<file path="config.mk">
export PLATFORM = asap7
export DESIGN_NAME = lut_sweep_engine
export DESIGN_NICKNAME = d
export VERILOG_FILES = /design/src/rtl/lut_sweep_engine.sv
export SDC_FILE = /design/constraint.sdc
export NUM_CORES = 1
export LEC_CHECK = 0
export ABC_AREA = 1
export BUFFER_PORTS_ARGS = -buffer_cell BUFx2_ASAP7_75t_R
export CAP_MARGIN = 30
export CORE_MARGIN = 2
export CORE_UTILIZATION = 40
export CORNER = TC
export CTS_CLUSTER_SIZE = 16
export DETAILED_ROUTE_END_ITERATION = 8
export PLACE_DENSITY_LB_ADDON = 0.3
export SETUP_SLACK_MARGIN = 5.0
export SYNTH_ARGS = -nofsm -noshare
export SYNTH_HDL_FRONTEND = slang
export SYNTH_SLANG_ARGS = --single-unit
export TNS_END_PERCENT = 20
</file>
<file path="constraint.sdc">
# times in ps, capacitances in fF
create_clock -name clk -period 550 [get_ports clk]
set_clock_uncertainty 5 [all_clocks]
set_input_delay 55 -clock clk [delete_from_list [all_inputs] [get_ports clk]]
set_output_delay 55 -clock clk [all_outputs]
set_load 1 [all_outputs]
</file>
<file path="src/rtl/lut_sweep_engine.sv">
// Programmable truth-table evaluator: N_FN functions of N_IN inputs with
// registered direct evaluation and a valid/ready sweep that counts minterms.
module lut_sweep_engine #(
    parameter int unsigned N_IN = 4,
    parameter int unsigned N_FN = 3
) (
    input  logic                        clk,
    input  logic                        rst_n,
    input  logic                        cfg_we,
    input  logic [3:0]                  cfg_fn,
    input  logic [(1 << N_IN)-1:0]      cfg_tt,
    input  logic [N_IN-1:0]             ev_in,
    output logic [N_FN-1:0]             ev_out,
    input  logic                        start,
    output logic                        busy,
    output logic                        row_valid,
    input  logic                        row_ready,
    output logic [N_IN-1:0]             row_idx,
    output logic [N_FN-1:0]             row_val,
    output logic                        done,
    output logic [N_FN*(N_IN+1)-1:0]    count
);

    localparam int unsigned TT_W = 1 << N_IN;
    localparam int unsigned CW   = N_IN + 1;
    localparam logic [N_IN-1:0] LAST_IDX = N_IN'(TT_W - 1);

    typedef enum logic [1:0] {
        S_IDLE,
        S_RUN,
        S_DONE
    } state_t;

    state_t              state;
    logic [TT_W-1:0]     tt [N_FN];
    logic [N_IN-1:0]     idx;
    logic [N_IN-1:0]     idx_nxt;
    logic [N_FN-1:0]     col_first;
    logic [N_FN-1:0]     col_nxt;
    logic [N_FN-1:0]     col_ev;
    logic [CW-1:0]       cnt [N_FN];

    // Column reads of the table set: first row, next row and direct-eval row.
    always_comb begin
        idx_nxt   = idx + N_IN'(1);
        col_first = '0;
        col_nxt   = '0;
        col_ev    = '0;
        for (int j = 0; j < N_FN; j++) begin
            col_first[j] = tt[j][0];
            col_nxt[j]   = tt[j][idx_nxt];
            col_ev[j]    = tt[j][ev_in];
        end
    end

    // Tables are frozen during RUN so a sweep sees one consistent set.
    always_ff @(posedge clk) begin
        if (!rst_n) begin
            for (int j = 0; j < N_FN; j++) begin
                tt[j] <= '0;
            end
        end else if (cfg_we && (state != S_RUN)) begin
            for (int j = 0; j < N_FN; j++) begin
                if (cfg_fn == 4'(j)) begin
                    tt[j] <= cfg_tt;
                end
            end
        end
    end

    always_ff @(posedge clk) begin
        if (!rst_n) begin
            ev_out <= '0;
        end else begin
            ev_out <= col_ev;
        end
    end

    // Sweep controller; row_val is preloaded so it always matches row_idx.
    always_ff @(posedge clk) begin
        if (!rst_n) begin
            state     <= S_IDLE;
            idx       <= '0;
            busy      <= 1'b0;
            row_valid <= 1'b0;
            row_val   <= '0;
            done      <= 1'b0;
            for (int j = 0; j < N_FN; j++) begin
                cnt[j] <= '0;
            end
        end else begin
            case (state)
                S_IDLE: begin
                    done <= 1'b0;
                    if (start) begin
                        state     <= S_RUN;
                        idx       <= '0;
                        busy      <= 1'b1;
                        row_valid <= 1'b1;
                        row_val   <= col_first;
                        for (int j = 0; j < N_FN; j++) begin
                            cnt[j] <= '0;
                        end
                    end
                end
                S_RUN: begin
                    if (row_ready) begin
                        for (int j = 0; j < N_FN; j++) begin
                            cnt[j] <= cnt[j] + CW'(row_val[j]);
                        end
                        if (idx == LAST_IDX) begin
                            state     <= S_DONE;
                            row_valid <= 1'b0;
                            done      <= 1'b1;
                        end else begin
                            idx     <= idx_nxt;
                            row_val <= col_nxt;
                        end
                    end
                end
                S_DONE: begin
                    state <= S_IDLE;
                    done  <= 1'b0;
                    busy  <= 1'b0;
                end
                default: begin
                    state <= S_IDLE;
                end
            endcase
        end
    end

    assign row_idx = idx;

    for (genvar g = 0; g < N_FN; g++) begin : g_count
        assign count[g*CW +: CW] = cnt[g];
    end

endmodule

</file>
==> metrics.yaml, run 1 <==
cts_tree: "done"
cts.sinks: 78
syn-cell-area_um2: 66.1
avgViaCountPerCell: 6.75
multi_input_area_um2: 36.9
drt_iter0_markers: 74
min_path_type: "in2reg"
vias: 4585
reg2regPathDepth: 8
maxCapViolCount: 0
grt_max_degree: 33
start_kind: "flip-flop"
first_global_vias: 4236
hold_violations: 0
slew_headroom_pct: 44.9
cts_htree_levels: 3
layout-area-overhead-vs-synth_pct: 11.4
io_buffers: 56
ios: 57
seq_area_frac_synth_pct: 34.4
final_antenna_net_count: 0
ys.warnings.count: 1
p_int_uw: 274
synth_cell_types: 30
crit_end: "row_idx[2]"
max_freq_mhz: 2730
crit_path_start: "row_idx[0]"
clk_latency_ps: 65
p_leak_uw: 0.0659
dp_hpwl_um: 1150
finalSetupViolations: 0
netSwitchingFraction_pct: 28.1
rsz0062_at_grt: "no"
min_from: "cfg_tt[6]"
post_cts_resized: 0
routed_wl_um: 1420
synthTopCellsByArea: "DFFHQNx1 34%, OAI21x1 13%, OA21x2 6.3%, INVx1 6.2%, NAND2x1 6.2%"
clockPowerShare_pct: 37.1
grtUsageTotal_pct: 6.16
synth_fp_nets: 563
synth-seq-cells: 78
gp_congestion: 0.581
crit_required_ps: 597
postCtsSetupRepairBufs: 0
die_w_um: 16.9
cts_hold_buf: 0
cp_max_fo: 13
synthFlopType: "DFFHQNx1"
regToRegSetupSlack_ps: 184
die-area_um2: 284
r2r-start: "row_idx[0]"
overflow: 0
finalSetupTns_ps: 0
grt_pass1_wl_um: 2220
setup_ws_ps: 184
wl_per_cell_um: 2.09
worst_slew_pin_slew_ps: 176
ir_drop_mv: 1.56
slew_viol_final: 0
netlist_instances: 534
synth_area_per_cell_um2: 0.124
p_comb_share_pct: 16.1
p_sw_uw: 107
power_uw: 380
run_status: "finished clean"
cts_buffer_depth: 2
share_seq_of_total_power_pct: 46.9
post-route-period-util_pct: 66.5
rows: 47
yosys.area.top_type: "DFFHQNx1"
drive_gt1_share_pct: 26.2
seqCellArea_um2: 22.7
cts_made_buffers: 9
fp.coreArea_um2: 162
synth_top_area_share_pct: 34.4
preCtsSetupSlack_ps: 185
r2r_end: "row_idx[2]"
drc: 0
power-per-cell-area_mw_per_mm2: 5170
cts_root_buf: "BUFx4"
n_antenna_cell: 0
initial_core_util_pct: 40.7
synthArstFlopShare_pct: 0
worstSetupEndpointType: "flip-flop"
num-nets-final: 609
clk_pin_slew_ps: 25
fin_util_pct: 45.3
layout_min_cycle_time_ps: 366
drtPass1Iterations: 3
cp.arrival_ps: 413
n_fill_cell: 846
criticalPathCategory: "reg2reg"
die_h_um: 16.9
power groups by stage:
stage,logic (uW),clock network (uW),registers [uW]
5_1_grt,64.3,147,179
3_3_place_gp,60.9,0,186
4_1_cts,61.5,143,178
6_report,61.1,141,178
2_1_floorplan,51.8,0,183
3_5_place_dp,61.3,0,186
routing by layer:
metal | wire (um) | global-route usage [%]
M2 | 583 | 13.8
M3 | 662 | 11.8
M4 | 122 | 2.70
M5 | 50 | 1.73
M6 | 0 | 0
M7 | 0 | 0
Yosys cell counts, types with 10 or more instances:
cell      count
OA21x2       41
OAI21x1      73
AND2x2       12
INVx1        94
NAND2x1      47
BUFx2        20
DFFHQNx1     78
OAI22x1      27
AO21x1       28
NOR2x1       21
NOR3x1       10
AOI21x1      21
cells in the final DEF, fill, tap and decap left out, types with 2 or more instances in the layout:
| cell | count |
|---|---|
| OR3x1 | 3 |
| OAI22x1 | 27 |
| INVx2 | 6 |
| AND3x1 | 9 |
| NOR2x2 | 3 |
| NOR3x1 | 10 |
| XOR2x2 | 8 |
| BUFx2 | 57 |
| OA21x2 | 41 |
| NOR2x1 | 21 |
| INVx1 | 94 |
| AO32x1 | 7 |
| AO21x1 | 28 |
| BUFx4 | 9 |
| DFFHQNx1 | 78 |
| BUFx3 | 2 |
| AND2x2 | 12 |
| AOI211x1 | 4 |
| AOI22x1 | 8 |
| BUFx24 | 2 |
| INVx3 | 2 |
| NAND2x1 | 47 |
| NAND2x2 | 4 |
| AOI21x1 | 21 |
| OAI21x1 | 73 |
worst min path at each step:
stage,end,cells after the start
after global routing,tt[0][14],3
after detailed placement,tt[0][23],1
final,tt[0][22],3
after global placement,tt[0][21],1
after floorplan,tt[0][20],1
after CTS,tt[0][28],3
stage by stage:
stage / std cells / hold WS (ps) / cell area, um^2
2_1_floorplan: 534 / 44.6 / 66.1
3_3_place_gp: 663 / 46.1 / 71.3
3_5_place_dp: 663 / 46.7 / 71.3
4_1_cts: 679 / 3.07 / 73.6
5_1_grt: 679 / 0.786 / 73.6
6_report: 679 / 4.45 / 73.6
worst max-delay path, stage by stage (launching register included):
cell	delay (ps)
DFFHQNx1	119
NOR2x2	60
NAND2x2	32
NOR2x1	22
AND2x4	29
NOR2x2	18
INVx2	21
AO21x1	29
AOI21x1	14
registers in the layout, indices dropped and copies added, names as in the netlist:
name       flops
busy           1
cnt           15
done           1
ev_out         3
row_idx        4
row_val        3
row_valid      1
state          2
tt            48
cells by family after synthesis:
logic type / share of synthesized area (%)
DFF: 34.4
and+or+nand+nor: 16.7
AOI/OAI and AO/OA: 37.2
xor gates and xnor gates: 1.94
buffers and inverters: 9.77
area by class of cell:
| class | instances | share of cell area (%) |
|---|---|---|
| repair buffers | 58 | 5.78 |
| well taps | 94 | 3.72 |
| inverters | 102 | 6.28 |
| clock inverters | 2 | 0.238 |
| multi-input cells | 331 | 50.1 |
| clock buffers | 14 | 2.97 |
| flip-flops and latches | 78 | 30.9 |
Note: power is estimated with default switching activity, not from simulation.
==> run 2, diff against run 1 <==
--- a/config.mk
+++ b/config.mk
@@ -5,7 +5,7 @@
 export SDC_FILE = /design/constraint.sdc
 export NUM_CORES = 1
 export LEC_CHECK = 0
-export ABC_AREA = 1
+export ABC_AREA = 0
 export BUFFER_PORTS_ARGS = -buffer_cell BUFx2_ASAP7_75t_R
 export CAP_MARGIN = 30
 export CORE_MARGIN = 2
==> constraint.sdc (replaced) <==
# times in ps, capacitances in fF
create_clock -name clk -period 300 [get_ports clk]
set_clock_uncertainty 5 [all_clocks]
set_input_delay 30 -clock clk [delete_from_list [all_inputs] [get_ports clk]]
set_output_delay 30 -clock clk [all_outputs]
set_load 1 [all_outputs]
==> run 2 against run 1 <==
Compared with the run above:
- core utilization increased by 3.4 points
- cell count rose by 3.1%
- synthesized cell count decreased by 2.8%
- area after synthesis down 6.6%
- sequential share of layout area up 0.22 points
- wire length is 2.8% higher
- setup slack worse by 170 ps
- total power rose by 85%
- combinational power rose by 56%
- count of clock-buffer cells in the layout did not move
- via count increased by 5.8%
- largest cell class unchanged
- highest routed layer unchanged
==> metrics.yaml, run 2 <==
run_status: "finished clean"
die_w_um: 16.4
synth_most_common_cell: "INVx1"
fin_util_pct: 48.7
synth-seq-cells: 78
dp_hpwl_um: 1100
crit_family: "simple AND/OR/NAND/NOR gates"
grtUsageTotal_pct: 6.65
criticalPathCategory: "reg2reg"
hold_violations: 0
avgViaCountPerCell: 6.93
drc: 0
synthTopCellsByCount: "84 x INVx1, 78 x DFFHQNx1, 63 x NAND2x1"
slowest_stage: "DFFHQNx2"
cts.sinks: 78
reg2regPathDepth: 7
path_cells: "BUFx6f > NOR2x1 > XNOR2x2 > OR3x1 > AND3x1 > OR3x1 > AO32x1"
ys.warnings.count: 1
synth_top_area_share_pct: 36.8
n_antenna_cell: 0
hold_end: "state[1]"
synth_area_per_cell_um2: 0.119
p_comb_share_pct: 13.6
die_h_um: 16.4
drive_gt1_share_pct: 40.0
ir_drop_mv: 3.94
crit_buf_inv: 1
drtPass1Iterations: 4
syn-cell-area_um2: 61.8
synthFlopType: "DFFHQNx1"
vias: 4850
crit_path_max_incr_delay_ps: 73
cp_max_fo: 6
grt_pass1_wl_um: 2300
layout_min_cycle_time_ps: 283
cp.arrival_ps: 342
regToRegSetupSlack_ps: 17
routed_wl_um: 1460
netSwitchingFraction_pct: 24.7
crit_required_ps: 359
layout-area-overhead-vs-synth_pct: 18.5
synthArstFlopShare_pct: 0
wl_per_cell_um: 2.08
min_from: "row_ready"
power-per-cell-area_mw_per_mm2: 9610
clk_latency_ps: 66
hold_ws_ps: 3.78
grt_max_degree: 49
clk_pin_slew_ps: 27
initial_core_util_pct: 41.1
io_buffers: 56
r2r-start: "row_idx[1]"
rsz0062_at_grt: "no"
holdPathStages: 3
r2r_end: "row_val[0]"
synth_cell_types: 32
cts_root_buf: "BUFx4"
n_fill_cell: 823
min_path_type: "in2reg"
num-nets-final: 634
post-route-period-util_pct: 94.3
seq_area_frac_synth_pct: 36.8
max_freq_mhz: 3540
fp.coreArea_um2: 150
rows: 45
finalSetupTns_ps: 0
cts_tree: "done"
crit_top_cell: "OR3x1"
yosys.area.top_type: "DFFHQNx1"
largest_register_ffs: 48
first_global_vias: 4501
share_seq_of_total_power_pct: 45.9
die-area_um2: 270
final_antenna_net_count: 0
p_leak_uw: 0.0711
layout_commonest_cell: "BUFx2"
synth_fp_nets: 548
largest-register: "tt"
power_uw: 703
drt_iter0_markers: 275
slew_viol_final: 0
finalSetupViolations: 0
start_kind: "flip-flop"
layout_common_cells: "90 x BUFx2, 84 x INVx1, 76 x DFFHQNx1"
netlist_instances: 519
clockPowerShare_pct: 40.5
worstSetupEndpointType: "flip-flop"
cts_made_buffers: 9
ios: 57
p_sw_uw: 174
cts_htree_levels: 3
cts_buffer_depth: 2
slew_headroom_pct: 71.4
maxCapViolCount: 0
overflow: 0
synthTopCellsByArea: "DFFHQNx1 37%, OA211x2 9.6%, NAND2x1 8.9%, AND3x1 6.7%, INVx1 5.9%"
p_int_uw: 529
gp_congestion: 0.597
worst_slew_pin_slew_ps: 91.5
run 2: changes by cell type after synthesis, sizes merged, moves of 12 or more:
| cell | previous run | this run |
|---|---|---|
| AND3 | 9 | 48 |
| AO21 | 28 | 51 |
| AO22 | 0 | 16 |
| AOI21 | 21 | 3 |
| INV | 102 | 86 |
| NAND2 | 51 | 63 |
| NOR2 | 24 | 3 |
| OA21 | 41 | 14 |
| OA211 | 0 | 51 |
| OAI21 | 73 | 9 |
| OAI22 | 27 | 0 |
| OR3 | 3 | 28 |
run 2: worst register-to-register path, stage by stage, from the launching register on:
cell and delay, ps:
DFFHQNx2 73, BUFx6f 26, NOR2x1 21, XNOR2x2 49
OR3x1 31, AND3x1 17, OR3x1 28, AO32x1 31
run 2: power by group through the flow:
stage	sequential (uW)	combinational, uW	clock [uW]
after detailed placement	336	88.0	0
after global placement	336	87.3	0
final	323	95.6	285
after CTS	323	95.4	286
after global routing	323	101	297
after floorplan	335	65.0	0
run 2: cells by family (layout without fill, tap and decap cells):
kind of cell / count (synthesis) / count (layout) / share of synthesized area, %
AOI/OAI and AO/OA: 155 / 155 / 28.1
xor gates and xnor gates: 3 / 3 / 0.779
and+or+nand+nor: 166 / 166 / 24.1
buffers and inverters: 117 / 208 / 10.2
DFF: 78 / 78 / 36.8
run 2: area by class of cell:
type / instances / area [um^2] / share of cell area [%]
clock buffer: 14 / 2.41 / 3.29
clock inverter: 2 / 0.437 / 0.598
inverter: 86 / 3.81 / 5.20
multi-input combinational: 324 / 32.7 / 44.7
sequential: 78 / 22.8 / 31.1
tap: 90 / 2.62 / 3.59
timing repair buffer: 106 / 8.43 / 11.5
run 2: worst max-delay path by stage:
stage | from | end | slack, ps | cells past startpoint
3_5_place_dp | row_idx[1] | row_val[0] | 19 | 7
6_report | row_idx[1] | row_val[0] | 17 | 7
2_1_floorplan | state[0] | tt[0][11] | 7 | 7
3_3_place_gp | row_idx[1] | row_val[0] | 21 | 7
5_1_grt | row_idx[0] | row_val[0] | 6 | 6
4_1_cts | row_idx[1] | row_val[0] | 16 | 7
run 2: layer usage:
| layer | routed length, um | global-route usage (%) |
|---|---|---|
| M6 | 0 | 0 |
| M7 | 0 | 0 |
| M5 | 57 | 1.93 |
| M4 | 126 | 2.15 |
| M3 | 668 | 12.5 |
| M2 | 605 | 15.8 |
run 2: timing repair:
| action | 4_1_cts | 5_1_grt |
|---|---|---|
| endpoints found under the setup margin | 0 | 1 |
| hold buffers | 33 | 1 |
| hold endpoints to repair | 50 | 2 |
| setup buffers | 0 | 1 |
| gates resized for setup | 0 | 0 |
run 2: stage by stage:
step                std cells  worst slack, ps  instance area (um^2)
finish                    700             17.2                  73.2
global route              700             6.24                  73.2
CTS                       698             15.7                  73.0
detailed placement        649             18.9                  67.7
global placement          649             21.5                  67.7
floorplan                 519             6.86                  61.8
==> run 3, diff against run 2 <==
--- a/config.mk
+++ b/config.mk
@@ -13,8 +13,10 @@
 export CORNER = TC
 export CTS_CLUSTER_SIZE = 16
 export DETAILED_ROUTE_END_ITERATION = 8
+export HOLD_SLACK_MARGIN = 8.0
 export PLACE_DENSITY_LB_ADDON = 0.3
 export SETUP_SLACK_MARGIN = 5.0
+export SKIP_LAST_GASP = 1
 export SYNTH_ARGS = -nofsm -noshare
 export SYNTH_HDL_FRONTEND = slang
 export SYNTH_SLANG_ARGS = --single-unit
==> constraint.sdc (replaced) <==
# times in ps, capacitances in fF
create_clock -name clk -period 300 [get_ports clk]
set_clock_uncertainty 5 [all_clocks]
set_input_delay 30 -clock clk [delete_from_list [all_inputs] [get_ports clk]]
set_output_delay 30 -clock clk [all_outputs]
set_load 2 [all_outputs]
==> run 3 against run 2 <==
Compared with the run above:
- hold slack improved by 7.3 ps
- cell area rose by 1.2%
- global-route usage barely moved
- via count rose by 1.3%
- total power rose by 0.60%
- sequential power barely moved
- combinational power rose by 4.5%
==> metrics.yaml, run 3 (same netlist as run 2, synthesis figures left out) <==
run_status: "finished clean"
grt_pass1_wl_um: 2300
fp.coreArea_um2: 150
cp_max_fo: 6
n_fill_cell: 819
ios: 57
drt-m2-wl_um: 623
layout_min_cycle_time_ps: 284
clockPowerShare_pct: 40.2
p_int_uw: 531
placed_area_um2: 67.7
ir_drop_mv: 3.94
crit_required_ps: 359
drive_gt1_share_pct: 41.2
grt_max_degree: 49
finalSetupViolations: 0
wl_m3_um: 673
clk_latency_ps: 66
cts_tree: "done"
start_kind: "flip-flop"
die_h_um: 16.4
p_comb_share_pct: 14.1
slew_viol_final: 0
drtPass1Iterations: 4
clk_pin_slew_ps: 26
n_antenna_cell: 0
overflow: 0
cts_buffer_depth: 2
cts_htree_levels: 3
post-route-period-util_pct: 94.6
maxCapViolCount: 0
criticalPathCategory: "reg2reg"
setup_ws_ps: 16.3
p_sw_uw: 176
preCtsSetupSlack_ps: 18.9
slew_headroom_pct: 70.8
gp_congestion: 0.597
dp_hpwl_um: 1100
vias: 4911
initial_core_util_pct: 41.1
die_w_um: 16.4
layout_commonest_cell: "BUFx2"
worst_slew_pin_slew_ps: 93.4
rows: 45
avgViaCountPerCell: 6.90
first_global_vias: 4527
largest_register_ffs: 48
wl_m4_um: 115
netSwitchingFraction_pct: 24.9
cts.sinks: 78
power-per-cell-area_mw_per_mm2: 9550
wl_per_cell_um: 2.06
io_buffers: 56
final_area_um2: 74.1
routed_wl_um: 1470
finalSetupTns_ps: 0
seqCellArea_um2: 22.8
cts_made_buffers: 9
drc: 0
share_seq_of_total_power_pct: 45.6
p_leak_uw: 0.0720
multi_input_area_um2: 32.7
hold_violations: 0
final_antenna_net_count: 0
drt_iter0_markers: 307
fin_util_pct: 49.3
num-nets-final: 646
grtUsageTotal_pct: 6.65
min_path_type: "in2reg"
max_freq_mhz: 3520
largest-register: "tt"
die-area_um2: 270
layout_common_cells: "102 x BUFx2, 84 x INVx1, 76 x DFFHQNx1"
worstSetupEndpointType: "flip-flop"
rsz0062_at_grt: "no"
cp.arrival_ps: 342
cts_root_buf: "BUFx4"
layout-area-overhead-vs-synth_pct: 19.9
==> run 3: power groups by stage <==
| stage | registers, uW | logic, uW | clock network, uW |
|---|---|---|---|
| after global placement | 336 | 89.0 | 0 |
| after global routing | 323 | 105 | 297 |
| after floorplan | 335 | 66.6 | 0 |
| final | 323 | 99.9 | 285 |
| after CTS | 323 | 97.7 | 286 |
| after detailed placement | 336 | 89.6 | 0 |
==> run 3: path summary, 6_finish.rpt <==
| kind | from | endpoint | slack (ps) | cells after the start |
|---|---|---|---|---|
| worst max register to register | row_idx[1] | row_val[0] | 16 | 7 |
| worst min register to register | cnt[0][4] | cnt[0][4] | 59 | 3 |
| worst min-delay path | cfg_tt[2] | tt[0][2] | 11 | 4 |
| worst max-delay path | row_idx[1] | row_val[0] | 16 | 7 |
==> run 3: timing repair <==
item | 4_1_cts | 5_1_grt
hold endpoints to repair | 55 | 16
hold buffers | 36 | 10
gates resized for setup | 0 | 0
setup buffers | 0 | 1
setup endpoints to repair | 0 | 1
==> run 3: final cells by class <==
type	instances	area share, %
multi-input cells	324	44.2
well taps	90	3.54
inverters	86	5.14
flip-flops and latches	78	30.7
repair buffers	118	12.6
clock buffers	14	3.25
clock inverters	2	0.591
==> run 3: critical path: stages (launching register included) <==
cell and delay, ps:
DFFHQNx2 73, BUFx6f 26, NOR2x1 21, XNOR2x2 49
OR3x1 30, AND3x1 17, OR3x1 29, AO32x1 31
==> run 3: through the flow <==
stage / power (uW) / instances / hold slack (ps)
detailed placement: 426 / 649 / 51.1
CTS: 706 / 701 / 8.21
global placement: 425 / 649 / 51.2
finish: 707 / 712 / 11.0
floorplan: 401 / 519 / 31.6
global route: 725 / 712 / 8.19
==> run 3: routing by layer <==
| layer | global-route usage, % | vias to the layer above | part of all wire [%] |
|---|---|---|---|
| M5 | 1.92 | 0 | 3.9 |
| M2 | 15.8 | 2633 | 42 |
| M4 | 2.14 | 40 | 7.8 |
| M6 | 0 | 0 | 0 |
| M1 | - | 1990 | - |
| M7 | 0 | - | 0 |
| M3 | 12.5 | 248 | 46 |
